This design was run with modified .lib files in place of the original ASAP7 PDK's. Gate delays, capacitances and power were changed (see the excerpt below), so these are not the results of the original ASAP7. The PDK's .lef, .gds and wire RC files are unchanged.

File: config.mk
export PLATFORM = asap7
export DESIGN_NAME = exec_sequencer
export DESIGN_NICKNAME = d
export VERILOG_FILES = /design/src/rtl/exec_sequencer.sv
export SDC_FILE = /design/constraint.sdc
export NUM_CORES = 1
export LEC_CHECK = 0
export BUFFER_PORTS_ARGS = -buffer_cell BUFx2_ASAP7_75t_R
export CAP_MARGIN = 40
export CORE_UTILIZATION = 28
export CORNER = WC
export CTS_CLUSTER_DIAMETER = 50
export DETAILED_ROUTE_END_ITERATION = 16
export PLACE_DENSITY = 0.47
export SYNTH_ARGS = -nofsm -noshare
export SYNTH_HDL_FRONTEND = slang
export SYNTH_SLANG_ARGS = --single-unit
export WC_NLDM_LIB_FILES = /design/modified/asap7sc7p5t_AO_RVT_SS_nldm_211120.lib /design/modified/asap7sc7p5t_INVBUF_RVT_SS_nldm_220122.lib /design/modified/asap7sc7p5t_OA_RVT_SS_nldm_211120.lib /design/modified/asap7sc7p5t_SIMPLE_RVT_SS_nldm_211120.lib /design/modified/asap7sc7p5t_SEQ_RVT_SS_nldm_220123.lib
File: constraint.sdc
# times in ps, capacitances in fF
create_clock -name clk -period 1020 [get_ports clk]
set_input_delay 51 -clock clk [delete_from_list [all_inputs] [get_ports clk]]
set_output_delay 51 -clock clk [all_outputs]
set_load 5 [all_outputs]
File: src/rtl/exec_sequencer.sv
// exec_sequencer: multi-cycle EXEC/MEM/WB sequencer for RV32I/RV64I.
// Ports: clk, rst (async, active high); instr_valid/instr_ready handshake
//   with decoded fields opcode, funct3, rd_addr, rs1_val, rs2_val, imm, pc_in;
//   alu_result/alu_en to the ALU; mem_req/mem_we/mem_addr/mem_wdata/mem_be,
//   mem_rdata/mem_ack to data memory; rf_we/rf_waddr/rf_wdata to the register
//   file; j_valid/j_target to the PC; instr_done, illegal, mem_err pulses.
// Optional feature: define MISALIGN_TRAP_EN to trap misaligned accesses
//   and misaligned jump/branch targets (PC_STEP = 4) with mem_err.
module exec_sequencer #(
  parameter int XLEN        = 32,
  parameter int PC_STEP     = 1,
  parameter int MEM_TIMEOUT = 0
) (
  input  logic              clk,
  input  logic              rst,
  input  logic              instr_valid,
  output logic              instr_ready,
  input  logic [6:0]        opcode,
  input  logic [2:0]        funct3,
  input  logic [4:0]        rd_addr,
  input  logic [XLEN-1:0]   rs1_val,
  input  logic [XLEN-1:0]   rs2_val,
  input  logic [XLEN-1:0]   imm,
  input  logic [XLEN-1:0]   pc_in,
  input  logic [XLEN-1:0]   alu_result,
  output logic              alu_en,
  output logic              mem_req,
  output logic              mem_we,
  output logic [XLEN-1:0]   mem_addr,
  output logic [XLEN-1:0]   mem_wdata,
  output logic [XLEN/8-1:0] mem_be,
  input  logic [XLEN-1:0]   mem_rdata,
  input  logic              mem_ack,
  output logic              rf_we,
  output logic [4:0]        rf_waddr,
  output logic [XLEN-1:0]   rf_wdata,
  output logic              j_valid,
  output logic [XLEN-1:0]   j_target,
  output logic              instr_done,
  output logic              illegal,
  output logic              mem_err
);

  localparam int NB = XLEN / 8;
  localparam int LB = $clog2(NB);

  localparam logic [1:0] S_IDLE = 2'd0;
  localparam logic [1:0] S_EXEC = 2'd1;
  localparam logic [1:0] S_MEM  = 2'd2;
  localparam logic [1:0] S_WB   = 2'd3;

  localparam logic [6:0] OP_OP    = 7'b0110011;
  localparam logic [6:0] OP_IMM   = 7'b0010011;
  localparam logic [6:0] OP_LUI   = 7'b0110111;
  localparam logic [6:0] OP_AUIPC = 7'b0010111;
  localparam logic [6:0] OP_BR    = 7'b1100011;
  localparam logic [6:0] OP_JAL   = 7'b1101111;
  localparam logic [6:0] OP_JALR  = 7'b1100111;
  localparam logic [6:0] OP_LOAD  = 7'b0000011;
  localparam logic [6:0] OP_STORE = 7'b0100011;

  logic [1:0]      state;
  logic [6:0]      op_q;
  logic [2:0]      f3_q;
  logic [4:0]      rd_q;
  logic [XLEN-1:0] rs1_q, rs2_q, imm_q, pc_q;
  logic [XLEN-1:0] alu_q, ld_q;
  logic            err_q;
  logic [31:0]     wcnt;

  logic is_op, is_lui, is_auipc, is_br, is_jal, is_jalr, is_ld, is_st;
  logic bad, taken, jump, tgt_bad, acc_bad, writes, wb;
  logic [XLEN-1:0] addr, target, link, lsh, ld_val, wb_data;
  logic [LB-1:0]   lane;
  logic [NB-1:0]   be_base;

  assign is_op    = (op_q == OP_OP) || (op_q == OP_IMM);
  assign is_lui   = (op_q == OP_LUI);
  assign is_auipc = (op_q == OP_AUIPC);
  assign is_br    = (op_q == OP_BR);
  assign is_jal   = (op_q == OP_JAL);
  assign is_jalr  = (op_q == OP_JALR);
  assign is_ld    = (op_q == OP_LOAD);
  assign is_st    = (op_q == OP_STORE);

  // Reserved funct3 encodings; 64-bit forms are reserved on RV32.
  always_comb begin
    bad = !(is_op || is_lui || is_auipc || is_br ||
            is_jal || is_jalr || is_ld || is_st);
    if (is_ld && (f3_q == 3'b111 ||
        (XLEN == 32 && (f3_q == 3'b011 || f3_q == 3'b110))))
      bad = 1'b1;
    if (is_st && (f3_q[2] || (XLEN == 32 && f3_q == 3'b011)))
      bad = 1'b1;
    if (is_br && (f3_q == 3'b010 || f3_q == 3'b011))
      bad = 1'b1;
  end

  assign addr = rs1_q + imm_q;
  assign lane = addr[LB-1:0];
  assign link = pc_q + XLEN'(PC_STEP);

  always_comb begin
    case (f3_q)
      3'b000:  taken = (rs1_q == rs2_q);
      3'b001:  taken = (rs1_q != rs2_q);
      3'b100:  taken = ($signed(rs1_q) < $signed(rs2_q));
      3'b101:  taken = ($signed(rs1_q) >= $signed(rs2_q));
      3'b110:  taken = (rs1_q < rs2_q);
      3'b111:  taken = (rs1_q >= rs2_q);
      default: taken = 1'b0;
    endcase
  end

  assign jump   = !bad && (is_jal || is_jalr || (is_br && taken));
  assign target = is_jalr ? (addr & ~XLEN'(1)) : (pc_q + imm_q);

`ifdef MISALIGN_TRAP_EN
  assign tgt_bad = (PC_STEP == 4) && target[1];
  always_comb begin
    case (f3_q[1:0])
      2'd1:    acc_bad = addr[0];
      2'd2:    acc_bad = (addr[1:0] != 2'b00);
      2'd3:    acc_bad = (addr[2:0] != 3'b000);
      default: acc_bad = 1'b0;
    endcase
  end
`else
  assign tgt_bad = 1'b0;
  assign acc_bad = 1'b0;
`endif

  // Shifting the base mask by the lane drops lanes past the word end.
  always_comb begin
    case (f3_q[1:0])
      2'd0:    be_base = NB'(1);
      2'd1:    be_base = NB'(3);
      2'd2:    be_base = NB'(15);
      default: be_base = '1;
    endcase
  end

  assign lsh = mem_rdata >> {lane, 3'b000};

  always_comb begin
    case (f3_q)
      3'b000:  ld_val = XLEN'($signed(lsh[7:0]));
      3'b001:  ld_val = XLEN'($signed(lsh[15:0]));
      3'b010:  ld_val = XLEN'($signed(lsh[31:0]));
      3'b100:  ld_val = XLEN'(lsh[7:0]);
      3'b101:  ld_val = XLEN'(lsh[15:0]);
      3'b110:  ld_val = XLEN'(lsh[31:0]);
      default: ld_val = lsh;
    endcase
  end

  always_ff @(posedge clk or posedge rst) begin
    if (rst) begin
      state <= S_IDLE;
      op_q  <= '0;
      f3_q  <= '0;
      rd_q  <= '0;
      rs1_q <= '0;
      rs2_q <= '0;
      imm_q <= '0;
      pc_q  <= '0;
      alu_q <= '0;
      ld_q  <= '0;
      err_q <= 1'b0;
      wcnt  <= '0;
    end else begin
      case (state)
        S_IDLE: if (instr_valid) begin
          op_q  <= opcode;
          f3_q  <= funct3;
          rd_q  <= rd_addr;
          rs1_q <= rs1_val;
          rs2_q <= rs2_val;
          imm_q <= imm;
          pc_q  <= pc_in;
          err_q <= 1'b0;
          wcnt  <= '0;
          state <= S_EXEC;
        end
        S_EXEC: begin
          if (is_op) alu_q <= alu_result;
          if ((is_ld || is_st) && !bad && !acc_bad) begin
            state <= S_MEM;
          end else begin
            err_q <= (is_ld || is_st) && !bad && acc_bad;
            state <= S_WB;
          end
        end
        S_MEM: begin
          if (mem_ack) begin
            ld_q  <= ld_val;
            state <= S_WB;
          end else if (MEM_TIMEOUT > 0 &&
                       wcnt == 32'(MEM_TIMEOUT - 1)) begin
            err_q <= 1'b1;
            state <= S_WB;
          end else begin
            wcnt <= wcnt + 32'd1;
          end
        end
        default: state <= S_IDLE;
      endcase
    end
  end

  assign writes = is_op || is_lui || is_auipc ||
                  is_jal || is_jalr || is_ld;

  always_comb begin
    wb_data = alu_q;
    if (is_lui)             wb_data = imm_q;
    if (is_auipc)           wb_data = pc_q + imm_q;
    if (is_jal || is_jalr)  wb_data = link;
    if (is_ld)              wb_data = ld_q;
  end

  assign wb          = (state == S_WB);
  assign instr_ready = (state == S_IDLE);
  assign alu_en      = (state == S_EXEC) && is_op;
  assign mem_req     = (state == S_MEM);
  assign mem_we      = mem_req && is_st;
  assign mem_addr    = mem_req ? addr : '0;
  assign mem_be      = mem_we ? (be_base << lane) : '0;
  assign mem_wdata   = mem_we ? (rs2_q << {lane, 3'b000}) : '0;
  assign instr_done  = wb;
  assign illegal     = wb && bad;
  assign mem_err     = wb && (err_q || (jump && tgt_bad));
  assign j_valid     = wb && jump && !tgt_bad;
  assign j_target    = j_valid ? target : '0;
  assign rf_we       = wb && writes && !bad && !err_q && (rd_q != 5'd0);
  assign rf_waddr    = rf_we ? rd_q : '0;
  assign rf_wdata    = rf_we ? wb_data : '0;

endmodule

File: asap7_excerpts/config.mk
# Some lines of asap7/config.mk
# The design's config.mk overrides what is set with ?=.
export DONT_USE_CELLS          = *x1p*_ASAP7* *xp*_ASAP7*
export DONT_USE_CELLS          += SDF* ICG*
export IO_PLACER_H             ?= M4
export IO_PLACER_V             ?= M5
export PLACE_DENSITY ?= 0.60
export MIN_ROUTING_LAYER       ?= M2
export MIN_CLK_ROUTING_LAYER   ?= M4
export MAX_ROUTING_LAYER       ?= M7
File: asap7_excerpts/tech.lef
# Some lines of asap7/lef/asap7_tech_1x_201209.lef
LAYER M1
  TYPE ROUTING ;
  DIRECTION VERTICAL ;
  PITCH 0.036 ;
  WIDTH 0.018 ;
END M1
LAYER M2
  TYPE ROUTING ;
  DIRECTION HORIZONTAL ;
  WIDTH 0.018 ;
  PITCH 0.045 0.036 ;
END M2
LAYER M3
  TYPE ROUTING ;
  DIRECTION VERTICAL ;
  PITCH 0.036 ;
  WIDTH 0.018 ;
END M3
LAYER M4
  TYPE ROUTING ;
  DIRECTION HORIZONTAL ;
  PITCH 0.048 ;
  WIDTH 0.024 ;
END M4
LAYER M5
  TYPE ROUTING ;
  DIRECTION VERTICAL ;
  PITCH 0.048 ;
  WIDTH 0.024 ;
END M5
LAYER M6
  TYPE ROUTING ;
  DIRECTION HORIZONTAL ;
  PITCH 0.064 ;
  WIDTH 0.032 ;
END M6
LAYER M7
  TYPE ROUTING ;
  DIRECTION VERTICAL ;
  PITCH 0.064 ;
  WIDTH 0.032 ;
  TYPE ROUTING ;
  DIRECTION VERTICAL ;
END M7
# Some lines of asap7/lef/asap7sc7p5t_28_R_1x_220121a.lef
SITE asap7sc7p5t
  CLASS CORE ;
  SIZE 0.054 BY 0.270 ;
END asap7sc7p5t
File: asap7_excerpts/setRC.tcl
# Some lines of asap7/setRC.tcl
# kohm/um and fF/um, for estimates until the routed wires are extracted.
set_layer_rc -layer M2 -resistance 4.62311E-02 -capacitance 1.84542E-01
set_layer_rc -layer M3 -resistance 3.63251E-02 -capacitance 1.53955E-01
set_layer_rc -layer M4 -resistance 2.03083E-02 -capacitance 1.89434E-01
set_layer_rc -layer M5 -resistance 1.93005E-02 -capacitance 1.71593E-01
set_layer_rc -layer M6 -resistance 1.18619E-02 -capacitance 1.76146E-01
set_layer_rc -layer M7 -resistance 1.25311E-02 -capacitance 1.47030E-01
set_wire_rc -signal -resistance 3.23151E-02 -capacitance 1.73323E-01
set_wire_rc -clock -resistance 5.13971E-02 -capacitance 1.44549E-01
File: asap7_excerpts/modified/cells.lib
/* modified .lib (not the original values) */
/* Excerpt of the modified library that the flow read. Cells: for some kinds of gate, the type with
   the most instances after synthesis of run 1. Some cells of the worst setup path after layout of
   run 1 are included. Some of that path's arcs have their delay table, with only the index points
   near the path's slews and loads. Of an arc's conditions, only those that set its delay on the
   path are kept. Further tables are examples, with their first few index points only. Units and
   nominal conditions, the same in each file, are given once. Everything else is left out. */
/* /design/modified/asap7sc7p5t_AO_RVT_SS_nldm_211120.lib (modified) */
library (asap7sc7p5t_AO_RVT_SS_nldm_211120) {
  delay_model : table_lookup;
  capacitive_load_unit (1,ff);
  leakage_power_unit : "1pW";
  time_unit : "1ps";
  voltage_unit : "1V";
  input_threshold_pct_fall : 50;
  input_threshold_pct_rise : 50;
  nom_voltage : 0.63;
  output_threshold_pct_fall : 50;
  output_threshold_pct_rise : 50;
  slew_lower_threshold_pct_fall : 10;
  slew_lower_threshold_pct_rise : 10;
  slew_upper_threshold_pct_fall : 90;
  slew_upper_threshold_pct_rise : 90;
  lu_table_template (delay_template_7x7_x1) {
    variable_1 : input_net_transition;
    variable_2 : total_output_net_capacitance;
  }
  cell (AO21x1_ASAP7_75t_R) {
    area : 0.08748;
    leakage_power () {
      value : 2010.42;
    }
    pin (Y) {
      direction : output;
      function : "(A1 * A2) + (B)";
      max_capacitance : 46.08;
      timing () {
        related_pin : "A2";
        timing_sense : positive_unate;
        timing_type : combinational;
        cell_fall (delay_template_7x7_x1) {
          index_1 ("10, 20, 40");
          index_2 ("0.72, 1.44");
          values ( \
            "25.9377, 29.9272", \
            "28.4502, 32.4304", \
            "33.4534, 37.3809" \
          );
        }
      }
    }
    pin (A1) {
      direction : input;
      capacitance : 0.740889;
    }
    pin (A2) {
      direction : input;
      capacitance : 0.760683;
    }
    pin (B) {
      direction : input;
      capacitance : 0.761963;
    }
  }
}
/* /design/modified/asap7sc7p5t_INVBUF_RVT_SS_nldm_220122.lib (modified) */
library (asap7sc7p5t_INVBUF_RVT_SS_nldm_211120) {
  lu_table_template (delay_template_7x7_x1) {
    variable_1 : input_net_transition;
    variable_2 : total_output_net_capacitance;
  }
  cell (BUFx2_ASAP7_75t_R) {
    area : 0.0729;
    leakage_power () {
      value : 1753.89;
    }
    pin (Y) {
      direction : output;
      function : "A";
      max_capacitance : 92.16;
      timing () {
        related_pin : "A";
        timing_sense : positive_unate;
        timing_type : combinational;
        cell_fall (delay_template_7x7_x1) {
          index_1 ("10, 20");
          index_2 ("2.88, 5.76");
          values ( \
            "21.4039, 26.3877", \
            "23.6924, 28.6695" \
          );
        }
      }
    }
    pin (A) {
      direction : input;
      capacitance : 0.693905;
    }
  }
  cell (INVx1_ASAP7_75t_R) {
    area : 0.04374;
    leakage_power () {
      value : 650.585;
    }
    pin (Y) {
      direction : output;
      function : "!A";
      max_capacitance : 46.08;
      timing () {
        related_pin : "A";
        timing_sense : negative_unate;
        timing_type : combinational;
        cell_rise (delay_template_7x7_x1) {
          index_1 ("5, 10");
          index_2 ("0.72, 1.44, 2.88");
          values ( \
            "6.85586, 10.0901, 16.4763", \
            "8.0768, 11.3333, 17.7269" \
          );
        }
      }
    }
    pin (A) {
      direction : input;
      capacitance : 0.654006;
    }
  }
}
/* /design/modified/asap7sc7p5t_OA_RVT_SS_nldm_211120.lib (modified) */
library (asap7sc7p5t_OA_RVT_SS_nldm_211120) {
  lu_table_template (delay_template_7x7_x1) {
    variable_1 : input_net_transition;
    variable_2 : total_output_net_capacitance;
  }
  power_lut_template (power_template_7x7_x1) {
    variable_1 : input_transition_time;
    variable_2 : total_output_net_capacitance;
  }
  cell (OA211x2_ASAP7_75t_R) {
    area : 0.11664;
    pin (Y) {
      direction : output;
      function : "(A1 * B * C) + (A2 * B * C)";
      max_capacitance : 92.16;
      timing () {
        related_pin : "A2";
        timing_sense : positive_unate;
        timing_type : combinational;
        cell_fall (delay_template_7x7_x1) {
          index_1 ("5, 10, 20, 40");
          index_2 ("1.44, 2.88");
          values ( \
            "32.1196, 36.1596", \
            "33.0043, 37.0407", \
            "34.6188, 38.6456", \
            "38.4448, 42.4713" \
          );
        }
      }
    }
    pin (A1) {
      direction : input;
      capacitance : 0.552072;
    }
    pin (A2) {
      direction : input;
      capacitance : 0.587312;
    }
    pin (B) {
      direction : input;
      capacitance : 0.445229;
    }
    pin (C) {
      direction : input;
      capacitance : 0.45769;
    }
  }
  cell (OA21x2_ASAP7_75t_R) {
    area : 0.10206;
    leakage_power () {
      value : 2770.2;
    }
    pin (Y) {
      direction : output;
      function : "(A1 * B) + (A2 * B)";
      max_capacitance : 92.16;
      internal_power () {
        related_pin : "B";
        when : "(!A1 * A2)";
        rise_power (power_template_7x7_x1) {
          index_1 ("5, 10");
          index_2 ("1.44, 2.88, 5.76");
          values ( \
            "0.0770862, 0.0804726, 0.0836276", \
            "0.0760077, 0.0792747, 0.0824841" \
          );
        }
      }
    }
    pin (A1) {
      direction : input;
      capacitance : 0.625866;
    }
    pin (A2) {
      direction : input;
      capacitance : 0.662367;
    }
    pin (B) {
      direction : input;
      capacitance : 0.648562;
    }
  }
}
/* /design/modified/asap7sc7p5t_SIMPLE_RVT_SS_nldm_211120.lib (modified) */
library (asap7sc7p5t_SIMPLE_RVT_SS_nldm_211120) {
  lu_table_template (delay_template_7x7_x1) {
    variable_1 : input_net_transition;
    variable_2 : total_output_net_capacitance;
  }
  power_lut_template (power_template_7x7_x1) {
    variable_1 : input_transition_time;
    variable_2 : total_output_net_capacitance;
  }
  cell (AND2x2_ASAP7_75t_R) {
    area : 0.08748;
    leakage_power () {
      value : 3365.11;
    }
    pin (Y) {
      direction : output;
      function : "(A * B)";
      max_capacitance : 92.16;
      timing () {
        related_pin : "A";
        timing_sense : positive_unate;
        timing_type : combinational;
        cell_rise (delay_template_7x7_x1) {
          index_1 ("5, 10, 20");
          index_2 ("1.44, 2.88");
          values ( \
            "20.3988, 24.4889", \
            "21.4267, 25.5149", \
            "23.3151, 27.3905" \
          );
        }
      }
    }
    pin (A) {
      direction : input;
      capacitance : 0.487771;
    }
    pin (B) {
      direction : input;
      capacitance : 0.534523;
    }
  }
  cell (MAJx2_ASAP7_75t_R) {
    area : 0.13122;
    leakage_power () {
      value : 3390.22;
    }
    pin (Y) {
      direction : output;
      function : "(A * B) + (A * C) + (B * C)";
      max_capacitance : 92.16;
      timing () {
        related_pin : "A";
        timing_sense : positive_unate;
        timing_type : combinational;
        cell_rise (delay_template_7x7_x1) {
          index_1 ("5, 10, 20");
          index_2 ("1.44, 2.88, 5.76");
          values ( \
            "26.9535, 31.9596, 40.6286", \
            "28.2501, 33.2422, 41.9218", \
            "30.9676, 35.9488, 44.6119" \
          );
        }
      }
    }
    pin (A) {
      direction : input;
      capacitance : 0.617027;
    }
    pin (B) {
      direction : input;
      capacitance : 1.16132;
    }
    pin (C) {
      direction : input;
      capacitance : 0.979709;
    }
  }
  cell (NAND2x1_ASAP7_75t_R) {
    area : 0.08748;
    leakage_power () {
      value : 1540.05;
    }
    pin (Y) {
      direction : output;
      function : "(!A) + (!B)";
      max_capacitance : 46.08;
      timing () {
        related_pin : "A";
        timing_sense : negative_unate;
        timing_type : combinational;
        cell_rise (delay_template_7x7_x1) {
          index_1 ("5, 10, 20");
          index_2 ("0.72, 1.44");
          values ( \
            "8.45387, 11.1345", \
            "9.38246, 12.0861", \
            "11.3804, 14.0676" \
          );
        }
      }
      internal_power () {
        related_pin : "B";
        rise_power (power_template_7x7_x1) {
          index_1 ("5, 10, 20");
          index_2 ("0.72, 1.44, 2.88");
          values ( \
            "0.131609, 0.135725, 0.13872", \
            "0.126204, 0.131358, 0.134928", \
            "0.122006, 0.124787, 0.129991" \
          );
        }
      }
    }
    pin (A) {
      direction : input;
      capacitance : 1.35035;
    }
    pin (B) {
      direction : input;
      capacitance : 1.34969;
    }
  }
  cell (NOR2x1_ASAP7_75t_R) {
    area : 0.08748;
    leakage_power () {
      value : 1041.45;
    }
    pin (Y) {
      direction : output;
      function : "(!A * !B)";
      max_capacitance : 46.08;
      timing () {
        related_pin : "A";
        timing_sense : negative_unate;
        timing_type : combinational;
        cell_rise (delay_template_7x7_x1) {
          index_1 ("5, 10, 20");
          index_2 ("0.72, 1.44");
          values ( \
            "11.5741, 15.4337", \
            "12.9287, 16.817", \
            "15.2738, 19.1911" \
          );
        }
      }
    }
    pin (A) {
      direction : input;
      capacitance : 1.06243;
    }
    pin (B) {
      direction : input;
      capacitance : 1.07989;
    }
  }
  cell (OR2x2_ASAP7_75t_R) {
    area : 0.08748;
    leakage_power () {
      value : 2174.84;
    }
    pin (Y) {
      direction : output;
      function : "(A) + (B)";
      max_capacitance : 92.16;
    }
    pin (A) {
      direction : input;
      capacitance : 0.652787;
    }
    pin (B) {
      direction : input;
      capacitance : 0.671813;
    }
  }
  cell (OR3x1_ASAP7_75t_R) {
    area : 0.08748;
    pin (Y) {
      direction : output;
      function : "(A) + (B) + (C)";
      max_capacitance : 46.08;
      timing () {
        related_pin : "C";
        timing_sense : positive_unate;
        timing_type : combinational;
        cell_fall (delay_template_7x7_x1) {
          index_1 ("40, 80");
          index_2 ("2.88, 5.76, 11.52");
          values ( \
            "65.1182, 80.7923, 109.684", \
            "71.5163, 87.3417, 116.322" \
          );
        }
      }
    }
    pin (A) {
      direction : input;
      capacitance : 0.757867;
    }
    pin (B) {
      direction : input;
      capacitance : 0.705046;
    }
    pin (C) {
      direction : input;
      capacitance : 0.705765;
    }
  }
  cell (OR4x1_ASAP7_75t_R) {
    area : 0.10206;
    pin (Y) {
      direction : output;
      function : "(A) + (B) + (C) + (D)";
      max_capacitance : 46.08;
      timing () {
        related_pin : "D";
        timing_sense : positive_unate;
        timing_type : combinational;
        cell_fall (delay_template_7x7_x1) {
          index_1 ("20, 40");
          index_2 ("0.72, 1.44, 2.88");
          values ( \
            "60.3021, 66.6831, 76.8792", \
            "63.5207, 69.9093, 80.0973" \
          );
        }
      }
    }
    pin (A) {
      direction : input;
      capacitance : 0.764503;
    }
    pin (B) {
      direction : input;
      capacitance : 0.703634;
    }
    pin (C) {
      direction : input;
      capacitance : 0.698077;
    }
    pin (D) {
      direction : input;
      capacitance : 0.724425;
    }
  }
  cell (TIEHIx1_ASAP7_75t_R) {
    area : 0.04374;
    leakage_power () {
      value : 1.09466;
    }
    pin (H) {
      direction : output;
      function : "1";
    }
  }
  cell (XOR2x2_ASAP7_75t_R) {
    area : 0.16038;
    leakage_power () {
      value : 2633.22;
    }
    pin (Y) {
      direction : output;
      function : "(A * !B) + (!A * B)";
      max_capacitance : 92.16;
      timing () {
        related_pin : "B";
        timing_sense : positive_unate;
        timing_type : combinational;
        when : "!A";
        cell_fall (delay_template_7x7_x1) {
          index_1 ("20, 40");
          index_2 ("1.44, 2.88, 5.76");
          values ( \
            "30.2163, 34.058, 40.2684", \
            "33.6846, 37.5361, 43.7443" \
          );
        }
      }
    }
    pin (A) {
      direction : input;
      capacitance : 1.12685;
    }
    pin (B) {
      direction : input;
      capacitance : 1.19854;
    }
  }
}
/* /design/modified/asap7sc7p5t_SEQ_RVT_SS_nldm_220123.lib (modified) */
library (asap7sc7p5t_SEQ_RVT_SS_nldm_220123) {
  lu_table_template (delay_template_7x7) {
    variable_1 : input_net_transition;
    variable_2 : total_output_net_capacitance;
  }
  power_lut_template (passive_power_template_7x1) {
    variable_1 : input_transition_time;
  }
  cell (DFFASRHQNx1_ASAP7_75t_R) {
    area : 0.37908;
    leakage_power () {
      value : 4685.14;
    }
    pin (QN) {
      direction : output;
      function : "IQN";
      max_capacitance : 46.08;
      timing () {
        related_pin : "CLK";
        timing_sense : non_unate;
        timing_type : rising_edge;
        cell_fall (delay_template_7x7) {
          index_1 ("10, 20");
          index_2 ("5.76, 11.52, 23.04");
          values ( \
            "75.7716, 95.3928, 130.248", \
            "77.9868, 97.596, 132.49" \
          );
        }
      }
    }
    pin (CLK) {
      direction : input;
      capacitance : 0.460021;
      internal_power () {
        when : "(!D * !RESETN * !SETN * !QN)";
        rise_power (passive_power_template_7x1) {
          index_1 ("5, 10, 20");
          values ( \
            "0.18255, 0.181199, 0.179057" \
          );
        }
      }
    }
    pin (D) {
      direction : input;
      capacitance : 0.55948;
    }
    pin (RESETN) {
      direction : input;
      capacitance : 0.746267;
    }
    pin (SETN) {
      direction : input;
      capacitance : 1.08799;
    }
    ff (IQN,IQNN) {
      clear : "!SETN";
      clocked_on : "CLK";
      next_state : "!D";
      preset : "!RESETN";
    }
  }
}
The following results are with the modified .lib, not the original.
======== Cells and area after synthesis of run 1, for the excerpt's cell types ========
cells by type
  cell type                      number  area (um2)
  NAND2x1                        265     23.182
  OA21x2                         247     25.209
  DFFASRHQNx1                    209     79.228
  AO21x1                         196     17.146
  BUFx2                          191     13.924
  AND2x2                         118     10.323
  OA211x2                        108     12.597
  INVx1                          104     4.549
  OR2x2                          91      7.961
  XOR2x2                         86      13.793
  MAJx2                          77      10.104
  NOR2x1                         57      4.986
  OR3x1                          48      4.199
  OR4x1                          22      2.245
  TIEHIx1                        1       0.044
  types not in the excerpt (26)  308     42.326
  total                          2128    271.815

======== Cell delays on the worst setup path of the routed design of run 1 ========
Extracted parasitics: loads include the wires, and delays are computed at the effective capacitance, not at the whole load.
start of the path
  path kind ............................... reg-to-output
  launch clock arrival .................... 76.4 ps
arc by arc
  cell type    timing arc  edge in and out  wire delay to the input (ps)  input slew (ps)  load (fF)  cell delay (ps)
  DFFASRHQNx1  CLK to QN   rise to fall     0.0                           15.6             8.42       85.7
  OR5x1        D to Y      fall to fall     0.8                           70.1             5.20       113.5
  OR5x1        C to Y      fall to fall     1.0                           76.0             4.60       108.9
  OR4x1        C to Y      fall to fall     1.2                           71.0             5.72       100.7
  OR5x1        D to Y      fall to fall     1.1                           75.7             2.64       98.3
  OR3x1        C to Y      fall to fall     0.1                           48.3             2.92       66.6
  OR2x2        B to Y      fall to fall     0.1                           42.5             4.78       56.8
  OR4x1        D to Y      fall to fall     0.2                           37.1             1.23       67.5
  XOR2x2       B to Y      fall to fall     0.1                           29.6             0.85       30.3
  AO21x1       A2 to Y     fall to fall     0.1                           11.1             0.91       27.2
  OA211x2      A2 to Y     fall to fall     0.1                           18.7             0.89       32.9
  BUFx2        A to Y      fall to fall     0.1                           17.3             5.28       26.9
at the end point
  arrival time ............................ 897.3 ps
  data required time ...................... 969.0 ps
  setup slack ............................. 71.7 ps

The following results are with the modified .lib, not the original.
==> results of run 1 <==
-- state kept, by name (all words and copies together), names as in the netlist --
signal,flops
rd_q,5
rs1_q,32
imm_q,32
rs2_q,32
op_q,7
state,2
pc_q,32
alu_q,32
ld_q,32
f3_q,3
-- how the worst min path moves through the flow --
stage | to | slack, ps | depth (start not counted)
2_1_floorplan | ld_q[23] | 53 | 1
3_3_place_gp | ld_q[22] | 59 | 1
3_5_place_dp | ld_q[27] | 59 | 1
4_1_cts | ld_q[29] | 2 | 3
5_1_grt | ld_q[30] | 3 | 3
6_report | ld_q[29] | 8 | 3
-- through the flow --
stage	power (mW)	cells	util, %	instance area (sq um)
5_1_grt	2.27	3007	33.3	322
2_1_floorplan	1.79	2336	-	281
3_5_place_dp	2.02	2812	31.5	304
3_3_place_gp	2.01	2810	31.4	303
6_report	2.18	3007	33.3	322
4_1_cts	2.18	3007	33.3	322
-- cells in the final DEF (no fill, tap or decap), types with 10 or more instances in the layout --
cell         instances
TIEHIx1            209
XNOR2x2             85
OA21x2             247
MAJx2               77
OAI21x1             26
BUFx2              540
AOI21x1             34
AOI22x1             20
AO21x1             196
DFFASRHQNx1        209
OA211x2            108
OR3x1               48
INVx1              104
AND3x1              33
AND2x2             118
BUFx16f             13
OR4x1               22
OR2x2               91
AO32x1              28
AND4x1              13
XOR2x2              86
NOR2x1              57
NAND2x1            265
OA31x2              10
-- per-layer routing --
layer  global-route usage [%]  up-vias  wire [um]
M7                          0        -          0
M6                          0        0          0
M5                       1.78        2        277
M4                       2.70      211        806
M3                       20.0     1396       4510
M2                       24.6    13300       4030
M1                          -     8259          -
-- report_power, final --
group	switching [mW]	leakage (nW)	internal, mW	total [mW]
sequential	0.229	625	0.285	0.515
clock	0.0817	103	0.0656	0.147
combinational	0.917	3090	0.596	1.52
-- critical path, cell delays in order, from the launching register on --
cell and delay [ps]:
DFFASRHQNx1 86, OR5x1 114, OR5x1 109, OR4x1 101
OR5x1 98, OR3x1 67, OR2x2 57, OR4x1 68
XOR2x2 30, AO21x1 27, OA211x2 33, BUFx2 27
-- cell type report --
type / count / area, sq um
clock buffers: 19 / 4.93
flip-flops and latches: 209 / 79.2
repair buffers: 552 / 41.2
fillers: 4761 / 644
multi-input cells: 1621 / 174
well taps: 288 / 8.40
clock inverters: 4 / 0.350
inverters: 104 / 4.58
tie cells: 210 / 9.19
-- cells by family after synthesis --
group                      share of synthesized area (%)
AOI/OAI and AO/OA                                   28.1
xor gates and xnor gates                            10.1
adders and majority gates                           3.94
buffers and inverters                               6.83
DFF                                                 29.1
other                                             0.0322
and+or+nand+nor                                     21.8
==> impl_metrics.tcl, run 1 <==
set metrics [dict create \
    slew_viol_final 0 \
    holdCritPathClass "input pin to flip-flop" \
    ctsRootBufferMaster "BUFx8" \
    hold_path.startpoint "mem_rdata[29]" \
    finalHoldViolCount 0 \
    pin_count 357 \
    synthesis.instances 2128 \
    core_area_sq_um 966 \
    worstPathMaxFanout 9 \
    grt_util_all_layers_pct 10.1 \
    first_global_vias 20600 \
    setup.worst_path.end "rf_wdata[31]" \
    syn2layout_area_growth_pct 18.4 \
    timing.reg2reg.worst_path_depth 9 \
    synthesis.yosys.warnings 1 \
    post_synthesis_average_cell_area_sq_um 0.128 \
    detail_route.vias_per_cell 7.70 \
    num-nets-final 2926 \
    max_freq_ghz 1.05 \
    pwr_cell_area_mw_per_mm2 6770 \
    synth_top_area_share_pct 29.1 \
    status "finished, final reports clean" \
    dominant_cell_by_count_in_the_synthesized_netlist "NAND2x1" \
    rows 115 \
    antenna_cells 0 \
    yosys.area.top_type "DFFASRHQNx1" \
    slew_headroom_pct 14.1 \
    setup_tns_ps 0 \
    rsz0062_at_grt "no" \
    grt-ovfl-total 0 \
    final_period_minus_worst_setup_slack_ps 948 \
    max-cap-violations 0 \
    critical_path_arrival_ps 897 \
    global_route_wire_length_before_repair_um 13500 \
    detail_route.drc_violations 0 \
    grt_start_max_net_pins 81 \
    dp_hpwl_um 7660 \
    worst_ir_drop_vdd_mv 3.02 \
    finalCritPeriodShare_pct 93.0 \
    preCtsSetupSlack_ps 152 \
    numPortBuffers 355 \
    synth.top_cells.by_count "NAND2x1, OA21x2, DFFASRHQNx1" \
    floorplan.die.width_um 33.2 \
    synth_cell_types 41 \
    worstReg2RegEnd "ld_q[30]" \
    drt-total-wl_um 9620 \
    synth-main-ff-cell "DFFASRHQNx1" \
    post_cts.repair.setup_buffers 0 \
    ctsHtreeMaxLevel 1 \
    yosys_register_bits 209 \
    numCtsBuffers 14 \
    cts_tree "built" \
    timing.final.ws_setup_ps 71.7 \
    floorplan.initialDensity_pct 28.1 \
    timing.reg2reg.setup_slack_ps 334 \
    netlist_area_sq_um 272 \
    postSynth.asyncResetShare_pct 100 \
    synth.top_cells.by_area "DFFASRHQNx1, OA21x2, NAND2x1" \
    clk_pin_slew_ps 16 \
    route.antenna.remaining_nets 0 \
    worst_ep_required_time_ps 969 \
    static-leakage-power_nw 3820 \
    setup_violations 0 \
    synth.yosys.seq_area_share_pct 29.1 \
    design.die.area_sq_mm 0.00110 \
    holdWs_ps 7.95 \
    detailedRoute.firstIterationViolations 425 \
    endpoint_kind "output pin" \
    clock_sinks 209 \
    clock_latency_on_the_worst_skew_pair_ps 77 \
    worst_setup_path_startpoint "pc_q[3]" \
    hold_buffers 172 \
    crit-reg2reg-launch "imm_q[0]" \
    tightest_slew_ps 275 \
    overall_via_count_from_detail_route 23200 \
    ctsLongestPathBuffers 3 \
    worst_clock_skew_ps 7.85 \
    layout_cell_share_with_drive_strength_beyond_1_pct 51.9 \
    criticalPathCategory "flip-flop to output pin" \
    floorplan.die.height_um 33.2 \
    routabilityCongestion 0.594 \
    post_cts_sizing 0 \
    critical_path.startpoint_type "flip-flop" \
    wl_per_cell_um 3.20 \
    drt-pass1-iter-count 6 \
]
Power figures use the tool's default switching activity.
==> run 2: changes to the inputs <==
- CORE_UTILIZATION: 28 -> 45
- PLACE_DENSITY: 0.47 -> 0.68
The following results are with the modified .lib, not the original.
==> run 2 against run 1 <==
Critical path depth unchanged. Register-to-register slack gained 71 ps. Clock skew rose by 1.5 ps. Final cell count down 3.9%. Flip-flop and latch count unchanged. Die area down 36%. Count of clock-buffer cells in the layout down 4. Critical path type unchanged.
==> impl_metrics.tcl, run 2 (same netlist as run 1, synthesis figures left out) <==
set metrics [dict create \
    ctsLongestPathBuffers 3 \
    wl_per_cell_um 2.86 \
    dp_hpwl_um 6410 \
    detailedRoute.firstIterationViolations 542 \
    static-leakage-power_nw 3790 \
    max_freq_ghz 1.05 \
    rsz0062_at_grt "no" \
    multi_input_comb_area_sq_um 174 \
    sw_frac_of_total_pct 56.2 \
    cpMostUsedCell "OR5x1" \
    drt-pass1-iter-count 4 \
    pin_count 357 \
    max-cap-violations 0 \
    worstReg2RegEnd "ld_q[17]" \
    slew_headroom_pct 15.6 \
    setup_violations 0 \
    worst_clock_skew_ps 9.34 \
    numPortBuffers 355 \
    net_switching_mw 1.20 \
    detail_route.vias_per_cell 7.93 \
    crit_path_cell_trace "OR5x1 -> OR5x1 -> OR4x1 -> OR5x1 -> OR3x1 -> OR2x2 -> OR4x1 -> XOR2x2 -> AO21x1 -> OA211x2 -> BUFx2" \
    cts_tree "built" \
    holdCritPathClass "input pin to flip-flop" \
    worst_setup_path_startpoint "pc_q[0]" \
    numCtsBuffers 13 \
    timing.reg2reg.setup_slack_ps 406 \
    final_period_minus_worst_setup_slack_ps 952 \
    area_taken_by_flip_flops_and_latches_sq_um 79.2 \
    layout.cells.most_common "BUFx2" \
    endpoint_kind "output pin" \
    hold_buffers 169 \
    route.antenna.remaining_nets 0 \
    routabilityCongestion 0.626 \
    critical_path.startpoint_type "flip-flop" \
    grt-ovfl-total 0 \
    floorplan.die.height_um 26.6 \
    grt_util_all_layers_pct 13.6 \
    cellInternalPower_mw 0.934 \
    syn2layout_area_growth_pct 16.8 \
    criticalPathCategory "flip-flop to output pin" \
    worst_ep_required_time_ps 969 \
    mostFrequentLayoutCells "BUFx2, NAND2x1, OA21x2" \
    ctsHtreeMaxLevel 1 \
    floorplan.die.width_um 26.6 \
    setup_tns_ps 0 \
    design.die.area_sq_um 706 \
    status "finished, final reports clean" \
    dp_cells 2698 \
    antenna_cells 0 \
    crit_path_max_incr_delay_ps 109 \
    post_cts_sizing 0 \
    hold_path.startpoint "mem_rdata[27]" \
    core_area_sq_um 596 \
    global_route_wire_length_before_repair_um 12000 \
    num-nets-final 2918 \
    critical_path_arrival_ps 901 \
    post_cts.repair.setup_buffers 0 \
    clock_latency_on_the_worst_skew_pair_ps 79 \
    drt-total-wl_um 8260 \
    finalCritPeriodShare_pct 93.4 \
    layout_cell_share_with_drive_strength_beyond_1_pct 51.7 \
    n_fill_cell 3219 \
    clk_pin_slew_ps 19 \
    layoutNonFillerInstCount 2890 \
    clock_sinks 209 \
    worst_path_max_delay_cell "OR5x1" \
    worst_ir_drop_vdd_mv 2.37 \
    rows 90 \
    setup.worst_path.end "rf_wdata[31]" \
    clockPowerShare_pct 6.2 \
    pwr_cell_area_mw_per_mm2 6740 \
    postLayoutCoreUtil_pct 53.3 \
    ctsRootBufferMaster "BUFx8" \
    tightest_slew_ps 270 \
    worstPathMaxFanout 9 \
    overall_via_count_from_detail_route 22900 \
    floorplan.initialDensity_pct 45.6 \
    seq_power_share_pct 23.7 \
    detail_route.drc_violations 0 \
    finalHoldViolCount 0 \
    timing.reg2reg.worst_path_depth 9 \
    first_global_vias 20600 \
    crit-reg2reg-launch "rs1_q[0]" \
    power.share.combinational_pct 70.1 \
    slew_viol_final 0 \
    grt_start_max_net_pins 150 \
]
-- run 2: layout make-up --
cell class	instances	area share (%)
Inverter	104	1.44
Clock inverter	6	0.216
Timing Repair Buffer	545	12.8
Tie cell	210	2.89
Tap cell	180	1.65
Clock buffer	15	1.29
Sequential cell	209	24.9
Multi-Input combinational cell	1621	54.8
-- run 2: power by group through the flow --
stage / sequential (mW) / clock, mW / combinational [mW]
floorplan: 0.375 / 0 / 1.42
global placement: 0.505 / 0 / 1.46
detailed placement: 0.507 / 0 / 1.47
CTS: 0.505 / 0.134 / 1.49
global route: 0.516 / 0.140 / 1.55
finish: 0.507 / 0.133 / 1.50
-- run 2: worst min-delay path by stage --
stage / cells after the start / endpoint / slack [ps]
6_report: 3 / ld_q[27] / 6
5_1_grt: 3 / ld_q[27] / 3
4_1_cts: 2 / pc_q[5] / 1
3_5_place_dp: 1 / ld_q[10] / 56
3_3_place_gp: 1 / ld_q[8] / 56
2_1_floorplan: 1 / ld_q[23] / 53
-- run 2: stage by stage --
stage	hold WS [ps]	setup slack, ps	total power [mW]	instance area [sq um]
after detailed placement	56.3	157	1.98	300
after CTS	1.16	71.8	2.13	317
after global placement	56.1	166	1.97	300
final	6.41	67.7	2.14	318
after floorplan	53.2	219	1.79	281
after global routing	3.30	47.2	2.21	318
-- run 2: routing by layer --
layer,part of all wire (%),wire (um),track usage [%],up-vias
M7,0,0,0,-
M6,0,0,0,0
M5,3.7,309,2.96,0
M4,12,971,3.56,257
M3,50,4140,28.8,1703
M2,34,2840,30.5,12700
M1,-,-,-,8242
-- run 2: critical path: cells and delay by family (launching register included) --
kind | cells | cell delay [ps]
xor gates and xnor gates | 1 | 31
and+or+nand+nor | 7 | 606
AOI/OAI and AO/OA | 2 | 60
buffers and inverters | 1 | 27
DFF | 1 | 92
